==> config.mk <==
export PLATFORM = asap7
export DESIGN_NAME = alu_sched
export DESIGN_NICKNAME = d
export VERILOG_FILES = /design/src/rtl/alu_sched.sv
export SDC_FILE = /design/constraint.sdc
export NUM_CORES = 1
export LEC_CHECK = 0
export BUFFER_PORTS_ARGS = -buffer_cell BUFx2_ASAP7_75t_R
export CORE_MARGIN = 1.5
export CORE_UTILIZATION = 45
export CORNER = BC
export CTS_CLUSTER_DIAMETER = 15
export CTS_CLUSTER_SIZE = 25
export DETAILED_ROUTE_END_ITERATION = 16
export GPL_ROUTABILITY_DRIVEN = 0
export PLACE_DENSITY = 0.79
export SLEW_MARGIN = 20
export SYNTH_ARGS = -nofsm -noshare
export SYNTH_HDL_FRONTEND = slang
export SYNTH_SLANG_ARGS = --single-unit
==> constraint.sdc <==
# times in ps, capacitances in fF
create_clock -name clk -period 300 [get_ports clk]
set_clock_uncertainty 10 [all_clocks]
set_input_delay 15 -clock clk [delete_from_list [all_inputs] [get_ports clk]]
set_output_delay 15 -clock clk [all_outputs]
set_load 1 [all_outputs]
==> src/rtl/alu_sched.sv <==
// Two-requester scheduler for a shared external ALU with a common flag register.
// Define ALU_SCHED_RR_EN for round-robin arbitration; otherwise requester 0 has fixed priority.
module alu_sched #(
  parameter logic [31:0] FLAG_INIT = 32'h0
) (
  input  logic        clk,
  input  logic        rst_n,
  input  logic        req0_valid,
  output logic        req0_ready,
  input  logic [31:0] req0_x,
  input  logic [31:0] req0_y,
  input  logic [2:0]  req0_op,
  input  logic [5:0]  req0_shamt,
  input  logic        req1_valid,
  output logic        req1_ready,
  input  logic [31:0] req1_x,
  input  logic [31:0] req1_y,
  input  logic [2:0]  req1_op,
  input  logic [5:0]  req1_shamt,
  output logic        rsp0_valid,
  input  logic        rsp0_ready,
  output logic        rsp1_valid,
  input  logic        rsp1_ready,
  output logic [31:0] rsp_out,
  output logic [31:0] rsp_flag,
  output logic [31:0] alu_x,
  output logic [31:0] alu_y,
  output logic [2:0]  alu_op,
  output logic [5:0]  alu_shamt,
  output logic [31:0] alu_flag,
  input  logic [31:0] alu_out,
  input  logic [31:0] alu_nflag,
  output logic [31:0] flag
);

  typedef enum logic [1:0] {IDLE, ISSUE, RESP} state_t;

  state_t      state_q, state_d;
  logic [31:0] x_q, x_d, y_q, y_d;
  logic [2:0]  op_q, op_d;
  logic [5:0]  shamt_q, shamt_d;
  logic        id_q, id_d;
  logic [31:0] out_q, out_d;
  logic [31:0] flag_q, flag_d;
  logic        rsp0_valid_q, rsp0_valid_d;
  logic        rsp1_valid_q, rsp1_valid_d;
  logic        gnt0, gnt1;
`ifdef ALU_SCHED_RR_EN
  logic        ptr_q, ptr_d;
`endif

  // Grant is combinational from the live valids so the first request after idle is taken at once.
  always_comb begin
    gnt0 = 1'b0;
    gnt1 = 1'b0;
    if (state_q == IDLE) begin
      if (req0_valid && req1_valid) begin
`ifdef ALU_SCHED_RR_EN
        gnt0 = ~ptr_q;
        gnt1 = ptr_q;
`else
        gnt0 = 1'b1;
`endif
      end else begin
        gnt0 = req0_valid;
        gnt1 = req1_valid;
      end
    end
  end

  always_comb begin
    state_d      = state_q;
    x_d          = x_q;
    y_d          = y_q;
    op_d         = op_q;
    shamt_d      = shamt_q;
    id_d         = id_q;
    out_d        = out_q;
    flag_d       = flag_q;
    rsp0_valid_d = rsp0_valid_q;
    rsp1_valid_d = rsp1_valid_q;
`ifdef ALU_SCHED_RR_EN
    ptr_d        = ptr_q;
`endif
    case (state_q)
      IDLE: begin
        if (gnt0 || gnt1) begin
          id_d    = gnt1;
          x_d     = gnt1 ? req1_x     : req0_x;
          y_d     = gnt1 ? req1_y     : req0_y;
          op_d    = gnt1 ? req1_op    : req0_op;
          shamt_d = gnt1 ? req1_shamt : req0_shamt;
          state_d = ISSUE;
`ifdef ALU_SCHED_RR_EN
          // Favour whichever requester was not just served.
          ptr_d   = gnt0;
`endif
        end
      end
      ISSUE: begin
        out_d        = alu_out;
        flag_d       = alu_nflag;
        rsp0_valid_d = ~id_q;
        rsp1_valid_d = id_q;
        state_d      = RESP;
      end
      RESP: begin
        if (id_q ? rsp1_ready : rsp0_ready) begin
          rsp0_valid_d = 1'b0;
          rsp1_valid_d = 1'b0;
          state_d      = IDLE;
        end
      end
      default: state_d = IDLE;
    endcase
  end

  always_ff @(posedge clk or negedge rst_n) begin
    if (!rst_n) begin
      state_q      <= IDLE;
      x_q          <= '0;
      y_q          <= '0;
      op_q         <= '0;
      shamt_q      <= '0;
      id_q         <= 1'b0;
      out_q        <= '0;
      flag_q       <= FLAG_INIT;
      rsp0_valid_q <= 1'b0;
      rsp1_valid_q <= 1'b0;
`ifdef ALU_SCHED_RR_EN
      ptr_q        <= 1'b0;
`endif
    end else begin
      state_q      <= state_d;
      x_q          <= x_d;
      y_q          <= y_d;
      op_q         <= op_d;
      shamt_q      <= shamt_d;
      id_q         <= id_d;
      out_q        <= out_d;
      flag_q       <= flag_d;
      rsp0_valid_q <= rsp0_valid_d;
      rsp1_valid_q <= rsp1_valid_d;
`ifdef ALU_SCHED_RR_EN
      ptr_q        <= ptr_d;
`endif
    end
  end

  // Operand outputs follow the latched copy, so they only move on an accept.
  assign req0_ready = gnt0;
  assign req1_ready = gnt1;
  assign rsp0_valid = rsp0_valid_q;
  assign rsp1_valid = rsp1_valid_q;
  assign rsp_out    = out_q;
  assign rsp_flag   = flag_q;
  assign flag       = flag_q;
  assign alu_flag   = flag_q;
  assign alu_x      = x_q;
  assign alu_y      = y_q;
  assign alu_op     = op_q;
  assign alu_shamt  = shamt_q;

endmodule

==> flow_metrics.tcl <==
set metrics [dict create \
    core_um2 231 \
    crit_fanout 28 \
    synth-compound-area-share_pct 21.5 \
    rows 56 \
    diodes 0 \
    grt_pass1_wl_um 5520 \
    start_kind "flop" \
    drive_above_1_share_pct 61.9 \
    register_area_um2 53.8 \
    postCtsResizedCells 0 \
    wire_per_inst_um 2.28 \
    rsz0062_at_grt "false" \
    p_sw_mw 1.86 \
    cp_num_cells 6 \
    postCtsSetupRepairBufs 0 \
    dieArea_um2 335 \
    synth_ff_type "DFFASRHQNx1" \
    netlist_top_cells_area "DFFASRHQNx1, AO32x1, BUFx2" \
    ys_warn_count 1 \
    dp_hpwl_um 2350 \
    switching_share_pct 36.1 \
    violations "hold timing" \
    tns_ps 0 \
    period_needed_ps 244 \
    grt_start_max_net_pins 74 \
    yosys.area_share.simple_pct 12.0 \
    critPathTopFamily "buffers and inverters" \
    firstDrtPassIters 4 \
    p_clk_share_pct 14.2 \
    arrival_ps 281 \
    async_flop_share_pct 100 \
    syn_inst 778 \
    io_pins 421 \
    p_int_mw 3.28 \
    initial_core_util_pct 45.6 \
    die_width_um 18.3 \
    powerDensity_mw_per_mm2 27400 \
    stdcell_area_um2 187 \
    fill_cells 805 \
    netlist.area_leader.share_pct 51.1 \
    yosysUniqueCellTypes 17 \
    setup_viol 0 \
    htree_num_levels 4 \
    cp_slowest_cell "DFFASRHQNx1" \
    worstMarginPinSlew_ps 204 \
    syn_to_final_growth_pct 77.9 \
    postPlaceCellArea_um2 137 \
    grt_usage_pct 12.8 \
    share_comb_of_total_power_pct 57.0 \
    setup.worst_path.class "reg2reg" \
    finalWirelength_um 4520 \
    port_buffers 420 \
    synth_xor_xnor_area_share_pct 0 \
    multi_input_area_um2 35.3 \
    cpPeakStageDelay_ps 52 \
    clkTransAtPathRegs_ps 12 \
    path_buf_inv 4 \
    layout_worst_path_cycle_share_pct 81.4 \
    max_freq_mhz 4090 \
    seqPwrFrac_pct 28.7 \
    rr_worst_depth 6 \
    cts_buffer_depth 2 \
    drtIter0Drc 387 \
    die_h_um 18.3 \
    grt_pass1_vias 10000 \
    min_path_cells 5 \
    postCtsHoldBufs 279 \
    syn_avg_cell_area_um2 0.135 \
    clock-sinks 142 \
    ys_seq_area_share_pct 51.1 \
    status "finished with violations" \
    antenna_left 0 \
    vias 12900 \
    drcViolationCount 0 \
    synth_area_um2 105 \
    synth_comb_area_leader "compound AO/OA/AOI/OAI gates" \
    via_per_inst 6.50 \
    yosys-top-cells-count "INVx1, DFFASRHQNx1, BUFx2" \
    hold_viol_final 13 \
    yosys.area.top_type "DFFASRHQNx1" \
    slew-limit-headroom_pct 36.2 \
    synth_fa_ha_area_share_pct 0 \
    cts_tree "built" \
    cp_cell_sequence "INVx1, BUFx3, AND3x1, BUFx2, AO21x1, BUFx2" \
    cp_data_required_time_ps 336 \
    cts_root_buf "BUFx4" \
    p_leak_nw 94.1 \
    clock_latency_ps 61 \
    grt_overflow 0 \
    yosysMostFrequentCell "INVx1" \
    crit_top_cell "BUFx2" \
    slew_viol_final 0 \
    ir_drop_mv 10.2 \
    nets 2078 \
    cts_buffers 17 \
    worstHoldPathType "in2reg" \
    whs_ps -5.73 \
    ys_seq_elements 142 \
    end_kind "flop" \
    maxCapViolations 0 \
]
placed cells by master (no fill, tap or decap), types with 16 or more instances in the layout:
master and instances:
AND3x1 65, AO21x1 67, AO32x1 75, BUFx10 16
BUFx2 1032, BUFx3 18, DFFASRHQNx1 142, INVx1 145
NAND2x1 73, OA21x2 73, TIEHIx1 142
per-stage QoR:
stage / worst slack (ps) / cells / utilization (%) / total power, mW / hold slack (ps)
after floorplan: 122 / 919 / - / 3.03 / -11.9
after global placement: 97.5 / 1344 / 59.5 / 3.61 / 27.9
after detailed placement: 93.9 / 1344 / 59.5 / 3.63 / 28.3
after CTS: 68.4 / 1655 / 70.6 / 4.68 / -33.0
after global routing: 51.9 / 1987 / 81.1 / 5.27 / -6.42
final: 55.8 / 1987 / 81.1 / 5.14 / -5.73
layer usage:
layer / vias to the layer above / wire, µm / global-route usage (%)
M1: 4535 / - / -
M2: 6531 / 1220 / 26.6
M3: 1566 / 2220 / 24.7
M4: 288 / 780 / 7.03
M5: 4 / 299 / 4.73
M6: 0 / 0 / 0
M7: - / 0 / 0
state kept, by name, summed over array words and instances, names as in the netlist:
signal      cells
alu_flag       32
alu_op          3
alu_shamt       6
alu_x          32
alu_y          32
id_q            1
rsp0_valid      1
rsp1_valid      1
rsp_out        32
state_q         2
power groups by stage:
stage	clock network (mW)	registers (mW)	logic [mW]
after floorplan	0	1.45	1.58
after global placement	0	1.47	2.14
after detailed placement	0	1.47	2.16
after CTS	0.725	1.46	2.50
after global routing	0.752	1.49	3.03
final	0.731	1.48	2.93
worst min-delay path: cells and delay by family:
kind                   cells  cell delay (ps)
buffers and inverters      3               35
AO/OA/AOI/OAI              2               31
path summary, 6_finish.rpt:
kind,from,to,slack (ps)
max in group asynchronous,rst_n,alu_shamt[4],211
setup / recovery,state_q[0],alu_flag[5],56
min in group asynchronous,rst_n,rsp_out[15],-0.7
hold reg to reg,rsp_out[18],rsp_out[18],39
setup reg to reg,state_q[0],alu_flag[5],56
hold / removal,req1_x[11],alu_x[11],-6
layout make-up:
class	instances	share of cell area, %
clock buffers	22	2.25
clock inverters	10	0.607
inverters	145	3.39
multi-input cells	364	18.9
flip-flops and latches	142	28.7
well taps	112	1.74
tie cells	142	3.32
repair buffers	1050	41.1
logic make-up after synthesis:
kind of cell	count (synthesis)
DFF	142
AOI/OAI and AO/OA	220
buffers and inverters	271
other	1
and+or+nand+nor	144
(Power assumes the default switching activity.)
